### config.mk
export PLATFORM = asap7
export DESIGN_NAME = chip8_fetch_unit
export DESIGN_NICKNAME = d
export VERILOG_FILES = /design/src/rtl/chip8_pkg.sv /design/src/rtl/chip8_fetch_unit.sv
export SDC_FILE = /design/constraint.sdc
export NUM_CORES = 1
export LEC_CHECK = 0
export ABC_AREA = 1
export BUFFER_PORTS_ARGS = -buffer_cell BUFx4_ASAP7_75t_R
export CAP_MARGIN = 20
export CELL_PAD_IN_SITES_DETAIL_PLACEMENT = 0
export CELL_PAD_IN_SITES_GLOBAL_PLACEMENT = 2
export CORE_MARGIN = 1.2
export CORE_UTILIZATION = 35
export CORNER = TC
export DETAILED_ROUTE_END_ITERATION = 16
export PLACE_DENSITY = 0.88
export RECOVER_POWER = 50
export SLEW_MARGIN = 15
export SYNTH_ARGS = -nofsm -noshare
export SYNTH_HDL_FRONTEND = slang
export SYNTH_SLANG_ARGS = --single-unit
### constraint.sdc
# times in ps, capacitances in fF
create_clock -name clk -period 771 [get_ports clk]
set_clock_uncertainty 20 [all_clocks]
set_input_delay 38.55 -clock clk [delete_from_list [all_inputs] [get_ports clk]]
set_output_delay 38.55 -clock clk [all_outputs]
set_load 0.5 [all_outputs]
### src/rtl/chip8_pkg.sv
// Shared CHIP-8 core definitions: fetch state encoding and fetch constants.
package chip8_pkg;

  typedef logic [1:0] fetch_state_t;

  localparam fetch_state_t REQ_HI  = 2'd0;
  localparam fetch_state_t REQ_LO  = 2'd1;
  localparam fetch_state_t WAIT_LO = 2'd2;
  localparam fetch_state_t HOLD    = 2'd3;

  localparam int unsigned CHIP8_RESET_PC    = 'h200;
  localparam int unsigned CHIP8_INSTR_BYTES = 2;

endpackage

### src/rtl/chip8_fetch_unit.sv
// CHIP-8 instruction fetch stage: owns the PC, fetches big-endian 2-byte instructions.
// Optional perf counter enabled by defining CHIP8_FETCH_PERF_EN.
module chip8_fetch_unit
  import chip8_pkg::*;
#(
  parameter int unsigned ADDR_W   = 12,
  parameter int unsigned DATA_W   = 8,
  parameter int unsigned RESET_PC = CHIP8_RESET_PC
) (
  input  logic                  clk,
  input  logic                  rst,
  output logic [ADDR_W-1:0]     mem_addr,
  output logic                  mem_re,
  input  logic [DATA_W-1:0]     mem_rdata,
  output logic [2*DATA_W-1:0]   instr,
  output logic [ADDR_W-1:0]     instr_pc,
  output logic                  instr_valid,
  input  logic                  instr_ready,
  input  logic                  redirect_valid,
  input  logic [ADDR_W-1:0]     redirect_pc,
  input  logic                  halt,
  output logic [ADDR_W-1:0]     pc,
  output logic [15:0]           perf_count
);

  fetch_state_t state;
  logic         rdata_fresh;

  always_comb begin
    mem_addr = pc;
    mem_re   = 1'b0;
    case (state)
      REQ_HI: mem_re = !halt;
      REQ_LO: begin
        mem_addr = pc + ADDR_W'(1);
        mem_re   = !halt;
      end
      default: ;
    endcase
  end

  assign instr_valid = (state == HOLD);

  // mem_rdata only carries a requested byte in the cycle after a strobed read;
  // capturing on that cycle even under halt keeps a halted fetch intact.
  always_ff @(posedge clk) begin
    if (rst) begin
      state       <= REQ_HI;
      pc          <= ADDR_W'(RESET_PC);
      instr       <= '0;
      instr_pc    <= '0;
      rdata_fresh <= 1'b0;
    end else begin
      rdata_fresh <= mem_re;
      if (redirect_valid) begin
        pc    <= redirect_pc;
        state <= REQ_HI;
      end else begin
        case (state)
          REQ_HI: begin
            if (!halt) state <= REQ_LO;
          end
          REQ_LO: begin
            if (rdata_fresh) instr[2*DATA_W-1 -: DATA_W] <= mem_rdata;
            if (!halt) state <= WAIT_LO;
          end
          WAIT_LO: begin
            if (rdata_fresh) instr[DATA_W-1:0] <= mem_rdata;
            if (!halt) begin
              instr_pc <= pc;
              state    <= HOLD;
            end
          end
          HOLD: begin
            if (!halt && instr_ready) begin
              pc    <= pc + ADDR_W'(CHIP8_INSTR_BYTES);
              state <= REQ_HI;
            end
          end
        endcase
      end
    end
  end

`ifdef CHIP8_FETCH_PERF_EN
  always_ff @(posedge clk) begin
    if (rst) begin
      perf_count <= '0;
    end else if (instr_valid && instr_ready && !halt) begin
      perf_count <= perf_count + 16'd1;
    end
  end
`else
  assign perf_count = '0;
`endif

endmodule

==> impl_results.md, run 1 <==
* Synth area leaders: DFFHQNx1 (32%), AOI211x1 (11%), NOR2x1 (7.2%)
* CTS max path bufs at 2
* Critical path's slowest cell: DFFHQNx1
* Worst r2r src: state[1]$_SDFFE_PP0P_
* Share of layout cells above drive strength 1 at 37.19%
* Vias in the first global route at 2613
* Worst-path clk slew at 41 ps
* Part of the power in registers at 55.5%
* Antenna Nets Post-Route at 0
* Crit path largest cell delay at 79 ps
* Critical Path AT at 347 ps
* VDD IR max at 0.7524 mV
* Initial Util at 36.12%
* Crit path capture: mem_addr[9]
* Slew Limit Headroom at 29.37%
* Worst min-delay path class: input port to register
* Final WL at 789 um
* Yosys Warn Count at 1
* Vias per cell at 5.589
* Crit path depth at 6
* Post-synth top area cell: DFFHQNx1
* Setup crit start: pc[1]$_SDFFE_PP0P_
* Min-delay src: redirect_pc[2]
* R2r endpoint: instr_pc[6]$_SDFFE_PP0P_
* Buffers & Inverters on Critical Path at 1
* First-pass GRT wire length at 1244 um
* CP delay by family, top: simple AND/OR/NAND/NOR gates
* Seq/Total Area, Yosys at 32.29%
* Final Max Tran Viols at 0
* Crit path cell chain: NOR2x1 > NAND2x1 > NOR2x1 > NAND2x1 > XOR2x2 > BUFx4
* # rows at 38
* Cts repair resizes at 0
* TritonCTS Buffers at 5
* Avg Inst Size Synth at 0.1265 um2
* Layout area overhead at 24.22%
* Core area at 107.5 um2
* Die area at 167.2 um2
* Setup tns final at 0 ps
* Final hold violations at 0
* Top cell type's share of synthesized area at 32.29%
* Setup violators final at 0
* Hpwl dp at 623 um
* Final instance area at 48.23 um2
* Maximum clock rate at 2.464 GHz
* Status: completed
* Most common cell after layout, fill and taps aside: BUFx4
* Overflow after GRT at 0
* CTS Root Cell: BUFx2
* Worst-path fanout max at 7
* Worst Setup Path Type: register to output pin
* N_diodes at 0
* Worst endpoint required time at 712 ps
* Library cells used by synthesis at 30
* Post-DP Area at 46.26 um2
* Sw power at 0.03623 mW
* Switching share of power at 28.74%
* Routability Congestion at 0.5264
* Leakage power at 43.05 nW
* Startpoint types: register
* # DRC at 0
* IO Pins at 95
* H-tree levels at 2
* Worst reg-to-reg path cell count at 6
* Final period util at 52.64%
* CTS tree: built
* Die Y at 12.93 um
* R2R setup slack at 422 ps
* Tot GR Track Use at 5.820%
* First-pass DRT Iterations at 3
* Worst skew pair latency at 56 ps
* Most frequent cells in the layout: BUFx4 (77), INVx1 (58), DFFHQNx1 (43)
* Logic pwr share at 19.6%
* Pwr Density at 2613 nW/um2
* Detailed-route via count at 2649
* WL/cell at 1.665 um
* Setup crit end kind: output pin
* Port bufs at 78
* Post-route minimum period at 405.8 ps
* Fin nets at 422
* Largest net degree at the start of global routing at 37
* Mapped cell area at 38.83 um2
* Worst-margin pin slew at 226.0 ps
* DR iter-0 viols at 24
* RSZ-0062 raised after global routing: no
* Clock power share at 24.9%
* Total clock sinks at 43
* Cells after Synth at 307
* Max_cap viols at 0
* Synthesized flop and latch total at 43
* Setup Fix Bufs, Post-CTS at 0
* Int Pwr at 0.08976 mW
* Die Span X at 12.93 um
worst min-delay path: stages:
cell	delay (ps)
BUFx4	22
OA21x2	23
AND3x1	16
cell families after synthesis:
group | count (synthesis) | synth area share [%]
AO/OA/AOI/OAI | 71 | 24.48
XOR/XNOR | 13 | 5.407
buffers and inverters | 97 | 16.49
flip-flops | 43 | 32.29
other | 1 | 0.1127
AND/OR/NAND/NOR | 82 | 21.22
power groups by stage:
stage / Combinational, mW / Clock, mW / Sequential [mW]
6_report: 0.0247 / 0.0314 / 0.0700
5_1_grt: 0.0262 / 0.0340 / 0.0701
4_1_cts: 0.0247 / 0.0318 / 0.0701
3_5_place_dp: 0.0230 / 0 / 0.0732
3_3_place_gp: 0.0229 / 0 / 0.0732
2_1_floorplan: 0.0165 / 0 / 0.0720
synthesized netlist by cell type (all sizes together):
| library cell | count |
|---|---|
| TIELO | 1 |
| AND4 | 1 |
| OAI21 | 11 |
| BUF | 33 |
| AOI22 | 3 |
| AND2 | 3 |
| XOR2 | 13 |
| NAND3 | 3 |
| INV | 64 |
| NAND2 | 24 |
| OA211 | 2 |
| NOR2 | 40 |
| OR2 | 1 |
| OR3 | 2 |
| AO21 | 8 |
| AOI21 | 16 |
| AOI211 | 25 |
| NOR3 | 1 |
| DFFHQN | 43 |
| OA21 | 6 |
| AND3 | 7 |
what timing repair did:
action                     in CTS  in global routing
hold endpoints to repair       25                  3
hold buffers                   19                  4
setup endpoints to repair       0                  0
worst min path at each step:
stage                     slack (ps)                        end  cells past startpoint
after CTS                        0.5        pc[11]$_SDFFE_PP0P_                      3
after detailed placement          43  instr_pc[10]$_SDFFE_PP0P_                      1
after floorplan                   22      state[0]$_SDFFE_PP0P_                      1
after global placement            43  instr_pc[10]$_SDFFE_PP0P_                      1
after global routing            0.02         pc[8]$_SDFFE_PP0P_                      4
final                              3         pc[2]$_SDFFE_PP0P_                      3
flip-flops by register name, summed over array words and instances (netlist names):
name	flops
instr	16
instr_pc	12
pc	12
state	2
rdata_fresh	1
stage by stage:
step | utilization (%) | hold WS, ps | cells | power [mW] | setup WS [ps]
floorplan | - | 21.52 | 322 | 0.08847 | 496.3
global placement | 43.04 | 42.83 | 443 | 0.09608 | 440.4
detailed placement | 43.04 | 43.09 | 443 | 0.09613 | 432.3
CTS | 44.87 | 0.4564 | 470 | 0.1266 | 383.7
global route | 44.87 | 0.02234 | 474 | 0.1304 | 344.9
finish | 44.87 | 2.765 | 474 | 0.1260 | 365.2
cell type report:
class	count	area, um2
fill	575	59.25
multi-input combinational	166	19.61
sequential	43	12.54
timing repair buffer	101	9.608
inverter	64	2.974
tap	76	2.216
tie	16	0.6998
clock buffer	6	0.4374
clock inverter	2	0.1458
routing by layer:
layer / wire length [um] / global-route usage (%) / vias to the layer above
M5: 55 / 2.788 / 0
M2: 321 / 13.24 / 1331
M4: 73 / 2.228 / 61
M6: 0 / 0 / 0
M7: 0 / 0 / -
M3: 338 / 10.46 / 156
M1: - / - / 1101
(Power assumes the default switching activity.)
==> run 2: changes to the inputs <==
- ABC_AREA: 1 -> 0
- CORE_UTILIZATION: 35 -> 28
- PLACE_DENSITY: 0.88 -> 0.8
- clock period: 771 -> 355 ps (I/O delays scaled with it)
==> impl_results.md, run 2 <==
* N_diodes at 0 (unchanged)
* Crit path capture: mem_addr[11]
* Die area at 181.3 um2 (+8.4%)
* Library cells used by synthesis at 27 (-10%)
* WHS at -1.265 ps (-4.030 ps)
* Dpl cells at 429 (-3.2%)
* Port bufs at 78 (unchanged)
* Top post-synthesis cells by count: INVx1 (47), DFFHQNx1 (43), OA211x2 (36)
* Avg Inst Size Synth at 0.1199 um2 (-5.2%)
* Crit path largest cell delay at 78 ps (about the same)
* Pwr Density at 6372 nW/um2 (+140%)
* Setup crit end kind: output pin
* RSZ-0062 raised after global routing: no
* Worst reg-to-reg path cell count at 6 (unchanged)
* WL/cell at 1.817 um (+9.2%)
* Final Max Tran Viols at 0 (unchanged)
* Seq/Total Area, Yosys at 36.56% (+4.3 points)
* CTS tree: built
* R2r endpoint: pc[6]$_SDFFE_PP0P_
* Die Y at 13.47 um (+4.1%)
* CTS max path bufs at 2 (unchanged)
* Cells after Synth at 286 (-6.8%)
* # rows at 40 (+5.3%)
* Core area at 119.0 um2 (+11%)
* Worst-margin pin slew at 159.1 ps (-66.90 ps)
* Worst endpoint required time at 317 ps (-395 ps)
* Worst Setup Path Type: register to output pin
* Fin util at 39.24% (-5.6 points)
* Max_cap viols at 0 (unchanged)
* Max FFs per register at 16 (unchanged)
* Worst min-delay path class: input port to register
* Worst r2r src: pc[4]$_SDFFE_PP0P_
* Status: finished with violations
* DR iter-0 viols at 56 (+130%)
* Vias in the first global route at 2595 (-0.69%)
* Fin nets at 420 (-0.47%)
* Setup violators final at 0 (unchanged)
* Die Span X at 13.47 um (+4.1%)
* Worst-path fanout max at 7 (unchanged)
* Mapped cell area at 34.29 um2 (-12%)
* First-pass GRT wire length at 1319 um (+6.0%)
* Most common cell after layout, fill and taps aside: BUFx4
* Most common cell in the netlist: INVx1
* Vias per cell at 5.958 (+6.6%)
* Initial Util at 28.82% (-7.3 points)
* Critical Path AT at 310 ps (-37 ps)
* Tot GR Track Use at 5.700% (-0.12 points)
* Final hold violations at 1 (+1)
* Share of layout cells above drive strength 1 at 51.77% (+15 points)
* Largest register by flop count: instr
* Maximum clock rate at 2.873 GHz
* Synth area leaders: DFFHQNx1 (37%), OA211x2 (12%), NAND2x1 (7.9%)
* Antenna Nets Post-Route at 0 (unchanged)
* FFs w/ async S/R, synth at 0% (unchanged)
* Most Frequent Cell on Critical Path: OR3x1
* Total clock sinks at 43 (unchanged)
* VDD IR max at 2.389 mV (+220%)
* Critical path's slowest cell: DFFHQNx2
* Post-route minimum period at 348.1 ps
* Most used DFF post-synth: DFFHQNx1
* H-tree levels at 2 (unchanged)
* Post-synth top area cell: DFFHQNx1
* Synthesized flop and latch total at 43 (unchanged)
* Largest regs: instr (16), instr_pc (12), pc (12)
* Layout area overhead at 36.14%
* Failing checks: negative hold slack
* Yosys Warn Count at 1 (unchanged)
* Startpoint types: register
* Worst skew pair latency at 58 ps (+2 ps)
* IO Pins at 95 (unchanged)
* Largest net degree at the start of global routing at 31 (-16%)
* Fin cells at 476 (+0.42%)
* Overflow after GRT at 0 (unchanged)
* Setup tns final at 0 ps (unchanged)
* Top cell type's share of synthesized area at 36.56% (+4.3 points)
* Slew Limit Headroom at 50.28% (+21 points)
* Routability Congestion at 0.5232 (-0.61%)
* Crit path cell chain: OR3x1 > OR3x1 > OR3x1 > XNOR2x2 > BUFx4
* Detailed-route via count at 2836 (+7.1%)
* Final WL at 865 um (+9.6%)
* # DRC at 0 (unchanged)
* Worst-path clk slew at 27 ps (-14 ps)
* Most frequent cells in the layout: BUFx4 (82), INVx1 (48), BUFx2 (42), DFFHQNx1 (42), OA211x2 (36)
* First-pass DRT Iterations at 3 (unchanged)
* R2R setup slack at 54 ps (-368 ps)
* Leakage power at 46.42 nW (+7.8%)
* Final period util at 98.05%
* Hpwl dp at 655.2 um (+5.2%)
* TritonCTS Buffers at 5 (unchanged)
* CTS Root Cell: BUFx4
* Setup crit start: pc[7]$_SDFFE_PP0P_
[run 2: changes by cell type in the layout (fill, tap and decap cells not counted), moves of 12 or more]
| cell | previous run | this run |
|---|---|---|
| OA211x2 | 2 | 36 |
| NOR2x1 | 34 | 10 |
| BUFx2 | 30 | 42 |
| AOI21x1 | 16 | 0 |
| XOR2x2 | 12 | 0 |
| AOI211x1 | 25 | 0 |
[run 2: layout make-up]
class	count	area (um2)
Tie cell	16	0.6998
Tap cell	80	2.333
Timing Repair Buffer	123	11.27
Sequential cell	43	12.55
Fill cell	645	72.29
Multi-Input combinational cell	158	16.83
Clock buffer	7	0.8311
Clock inverter	1	0.07290
Inverter	48	2.100
[run 2: kinds of logic after synthesis]
family | after synthesis | synth area share, %
AND/OR/NAND/NOR | 89 | 23.43
buffers and inverters | 84 | 14.29
AO/OA/AOI/OAI | 58 | 20.45
flip-flops | 43 | 36.56
XOR/XNOR | 11 | 5.145
other | 1 | 0.1276
[run 2: where the power goes]
group          switching [mW]  leakage (nW)  internal [mW]  total (mW)
Sequential            0.00363          9.56          0.147       0.150
Clock                  0.0491          1.12         0.0436      0.0928
Combinational          0.0210          35.7         0.0334      0.0544
Total                  0.0737          46.4          0.224       0.297
[run 2: timing repair]
item,CTS,global route
hold endpoints to repair,30,0
pin swaps,0,1
setup buffers,2,1
gates resized for setup,1,1
hold buffers,36,0
setup endpoints to repair,5,2
[run 2: through the flow]
step | worst slack [ps] | cell area, um2 | power, mW
CTS | 6.676 | 46.70 | 0.3000
finish | 6.923 | 46.69 | 0.2975
detailed placement | 51.88 | 42.98 | 0.2038
global placement | 55.88 | 42.98 | 0.2037
floorplan | 73.69 | 34.95 | 0.1855
global route | 0.3129 | 46.69 | 0.3064
[run 2: how the worst min path moves through the flow]
stage / from / to / slack (ps) / cells after the start
2_1_floorplan: redirect_pc[11] / pc[11]$_SDFFE_PP0P_ / 10 / 1
3_3_place_gp: redirect_pc[11] / pc[11]$_SDFFE_PP0P_ / 35 / 2
3_5_place_dp: redirect_pc[11] / pc[11]$_SDFFE_PP0P_ / 35 / 2
4_1_cts: rst / pc[7]$_SDFFE_PP0P_ / 1 / 4
5_1_grt: rst / pc[7]$_SDFFE_PP0P_ / 0.2 / 4
6_report: rst / pc[7]$_SDFFE_PP0P_ / -1 / 4
[run 2: worst max-delay path, delay by kind of cell (launching register included)]
kind	cells	cell delay [ps]
buf+inv	1	22
simple gates	3	120
flops	1	78
xor+xnor	1	32
[run 2: per-layer routing]
metal	track usage [%]	up-vias	wire [um]
M6	0	0	0
M4	2.472	52	85
M2	13.11	1470	357
M1	-	1130	-
M7	0	-	0
M3	10.62	184	383
M5	1.711	0	39
==> run 3: changes to the inputs <==
- CORE_UTILIZATION: 28 -> 31
- PLACE_DENSITY: 0.8 -> 0.83
- clock period: 355 -> 385 ps (I/O delays scaled with it)
==> impl_results.md, run 3 (synthesized netlist as in run 2, its figures left out) <==
* Overflow after GRT at 0 (unchanged)
* Leakage power at 46.62 nW (+0.45%)
* # rows at 38 (-5.0%)
* Min-delay src: redirect_pc[5]
* Core area at 106.9 um2 (-10%)
* Vias in the first global route at 2653 (+2.2%)
* Buffers & Inverters on Critical Path at 2 (+1)
* Die Span X at 12.92 um (-4.1%)
* N_diodes at 0 (unchanged)
* Worst min-delay path class: input port to register
* Most common cell after layout, fill and taps aside: BUFx4
* Hpwl dp at 621.5 um (-5.1%)
* CTS max path bufs at 2 (unchanged)
* Routed M4 length at 74 um (-13%)
* Largest net degree at the start of global routing at 25 (-19%)
* Switching share of power at 26.88% (+2.1 points)
* First-pass DRT Iterations at 4 (+1)
* H-tree levels at 2 (unchanged)
* Post-route minimum period at 368.5 ps
* Int Pwr at 0.1925 mW (-14%)
* Clock power share at 28.6% (-2.6 points)
* Worst reg-to-reg path cell count at 4 (-2)
* Largest regs: instr (16), instr_pc (12), pc (12)
* Fin util at 43.63% (+4.4 points)
* Initial Util at 32.07% (+3.2 points)
* Pwr Density at 5643 nW/um2 (-11%)
* RSZ-0062 raised after global routing: no
* Final period util at 95.72%
* Maximum clock rate at 2.714 GHz
* Antenna Nets Post-Route at 0 (unchanged)
* TritonCTS Buffers at 5 (unchanged)
* Logic pwr share at 18.7% (+0.4 points)
* Top Layer Used: M5
* Setup crit end kind: output pin
* CTS tree: built
* Worst-path clk slew at 45 ps (+19 ps)
* Worst-margin pin slew at 163.1 ps (+3.980 ps)
* WL/cell at 1.737 um (-4.4%)
* First-pass GRT wire length at 1278 um (-3.1%)
* Crit path largest cell delay at 68 ps (-10 ps)
* Die Y at 12.92 um (-4.1%)
* Critical Path AT at 329 ps (+19 ps)
* R2R setup slack at 79 ps (+25 ps)
* Setup tns final at 0 ps (unchanged)
* Max_cap viols at 0 (unchanged)
* Crit path cell chain: INVx1 > OR3x1 > OR5x1 > XNOR2x2 > BUFx4
* Die area at 166.8 um2 (-8.0%)
* Startpoint types: register
* Max FFs per register at 16 (unchanged)
* Port bufs at 78 (unchanged)
* Worst-path fanout max at 12 (+5)
* M3 WL post-DR at 362 um (-5.5%)
* Largest register by flop count: instr
* CTS Root Cell: BUFx2
* Part of the power in registers at 52.7% (+2.2 points)
* Sw power at 0.07078 mW (-4.0%)
* Worst skew pair latency at 58 ps (about the same)
* Routed M2 length at 351 um (-1.7%)
* R2r endpoint: instr_pc[11]$_SDFFE_PP0P_
* Worst endpoint required time at 346 ps (+29 ps)
* Final Max Tran Viols at 0 (unchanged)
* Final WL at 825 um (-4.6%)
* CP delay by family, top: simple AND/OR/NAND/NOR gates
* Worst r2r src: state[0]$_SDFFE_PP0P_
* Routability Congestion at 0.5192 (-0.76%)
* Min-Delay Endpoint: pc[5]$_SDFFE_PP0P_
* Share of layout cells above drive strength 1 at 51.88% (+0.11 points)
* Setup violators final at 0 (unchanged)
* Fin nets at 423 (+0.71%)
* Final hold violations at 0 (-1)
* Vias per cell at 5.874 (-1.4%)
* Fill cell count at 597 (-7.4%)
* IO Pins at 95 (unchanged)
* Slew Limit Headroom at 49.03% (-1.2 points)
* Worst Setup Path Type: register to output pin
* Detailed-route via count at 2790 (-1.6%)
* VDD IR max at 1.799 mV (-25%)
* # DRC at 0 (unchanged)
* Total clock sinks at 43 (unchanged)
* Tot GR Track Use at 5.936% (+0.24 points)
* Final Power at 0.2633 mW (-11%)
* DR iter-0 viols at 50 (-11%)
* Most frequent cells in the layout: BUFx4 (78), INVx1 (48), BUFx2 (48)
* WHS Path Cells at 4 (unchanged)
* Layout area overhead at 36.06% (about the same)
* Critical path's slowest cell: OR3x1
* Status: completed
[run 3: cell count changes in the layout (fill, tap and decap cells not counted), sizes merged]
cell  previous run  this run
BUF            130       132
INV             49        50
[run 3: repair_timing]
action / 4_1_cts / 5_1_grt
pin swaps: 0 / 1
endpoints found under the hold margin: 29 / 0
gates cloned: 0 / 0
gates resized for setup: 1 / 0
hold buffers: 40 / 0
setup buffers: 0 / 5
endpoints found under the setup margin: 2 / 2
[run 3: worst min-delay path: stages]
cell,delay (ps)
BUFx2,15
BUFx4,24
AO22x1,20
OA21x2,22
[run 3: per-layer routing]
| layer | GRT usage [%] | vias up |
|---|---|---|
| M7 | 0 | - |
| M6 | 0 | 0 |
| M5 | 1.925 | 0 |
| M4 | 2.347 | 56 |
| M3 | 10.90 | 149 |
| M2 | 13.96 | 1449 |
| M1 | - | 1136 |
[run 3: worst max-delay path by stage]
stage / end / startpoint / cells after the start / slack [ps]
2_1_floorplan: pc[8]$_SDFFE_PP0P_ / pc[2]$_SDFFE_PP0P_ / 5 / 104
3_3_place_gp: mem_addr[11] / pc[2]$_SDFFE_PP0P_ / 5 / 68
3_5_place_dp: mem_addr[11] / pc[2]$_SDFFE_PP0P_ / 5 / 65
4_1_cts: mem_addr[11] / pc[2]$_SDFFE_PP0P_ / 5 / 3
5_1_grt: mem_addr[9] / state[1]$_SDFFE_PP0P_ / 5 / 4
6_report: mem_addr[9] / state[1]$_SDFFE_PP0P_ / 5 / 16
[run 3: area by class of cell]
class	instances	area, um2	area share [%]
multi-input combinational	158	16.83	36.06
sequential	43	12.54	26.88
timing repair buffer	126	11.53	24.72
tap	76	2.216	4.750
inverter	48	2.100	4.500
tie	16	0.6998	1.500
clock buffer	6	0.5686	1.219
clock inverter	2	0.1750	0.3750
[run 3: metrics by stage]
step           std cells  area, um2  hold slack, ps  setup slack (ps)
6_report             475      46.66           3.931             16.49
5_1_grt              475      46.66         0.09776             4.101
4_1_cts              470      46.28           2.969             2.932
3_5_place_dp         422      42.60           37.06             65.07
3_3_place_gp         422      42.60           36.46             68.34
2_1_floorplan        301      34.95           11.03             103.7
[run 3: power by group through the flow]
| stage | sequential [mW] | combinational (mW) | clock, mW |
|---|---|---|---|
| final | 0.139 | 0.0493 | 0.0754 |
| after global routing | 0.139 | 0.0521 | 0.0803 |
| after CTS | 0.139 | 0.0494 | 0.0764 |
| after detailed placement | 0.145 | 0.0424 | 0 |
| after global placement | 0.145 | 0.0424 | 0 |
| after floorplan | 0.143 | 0.0276 | 0 |
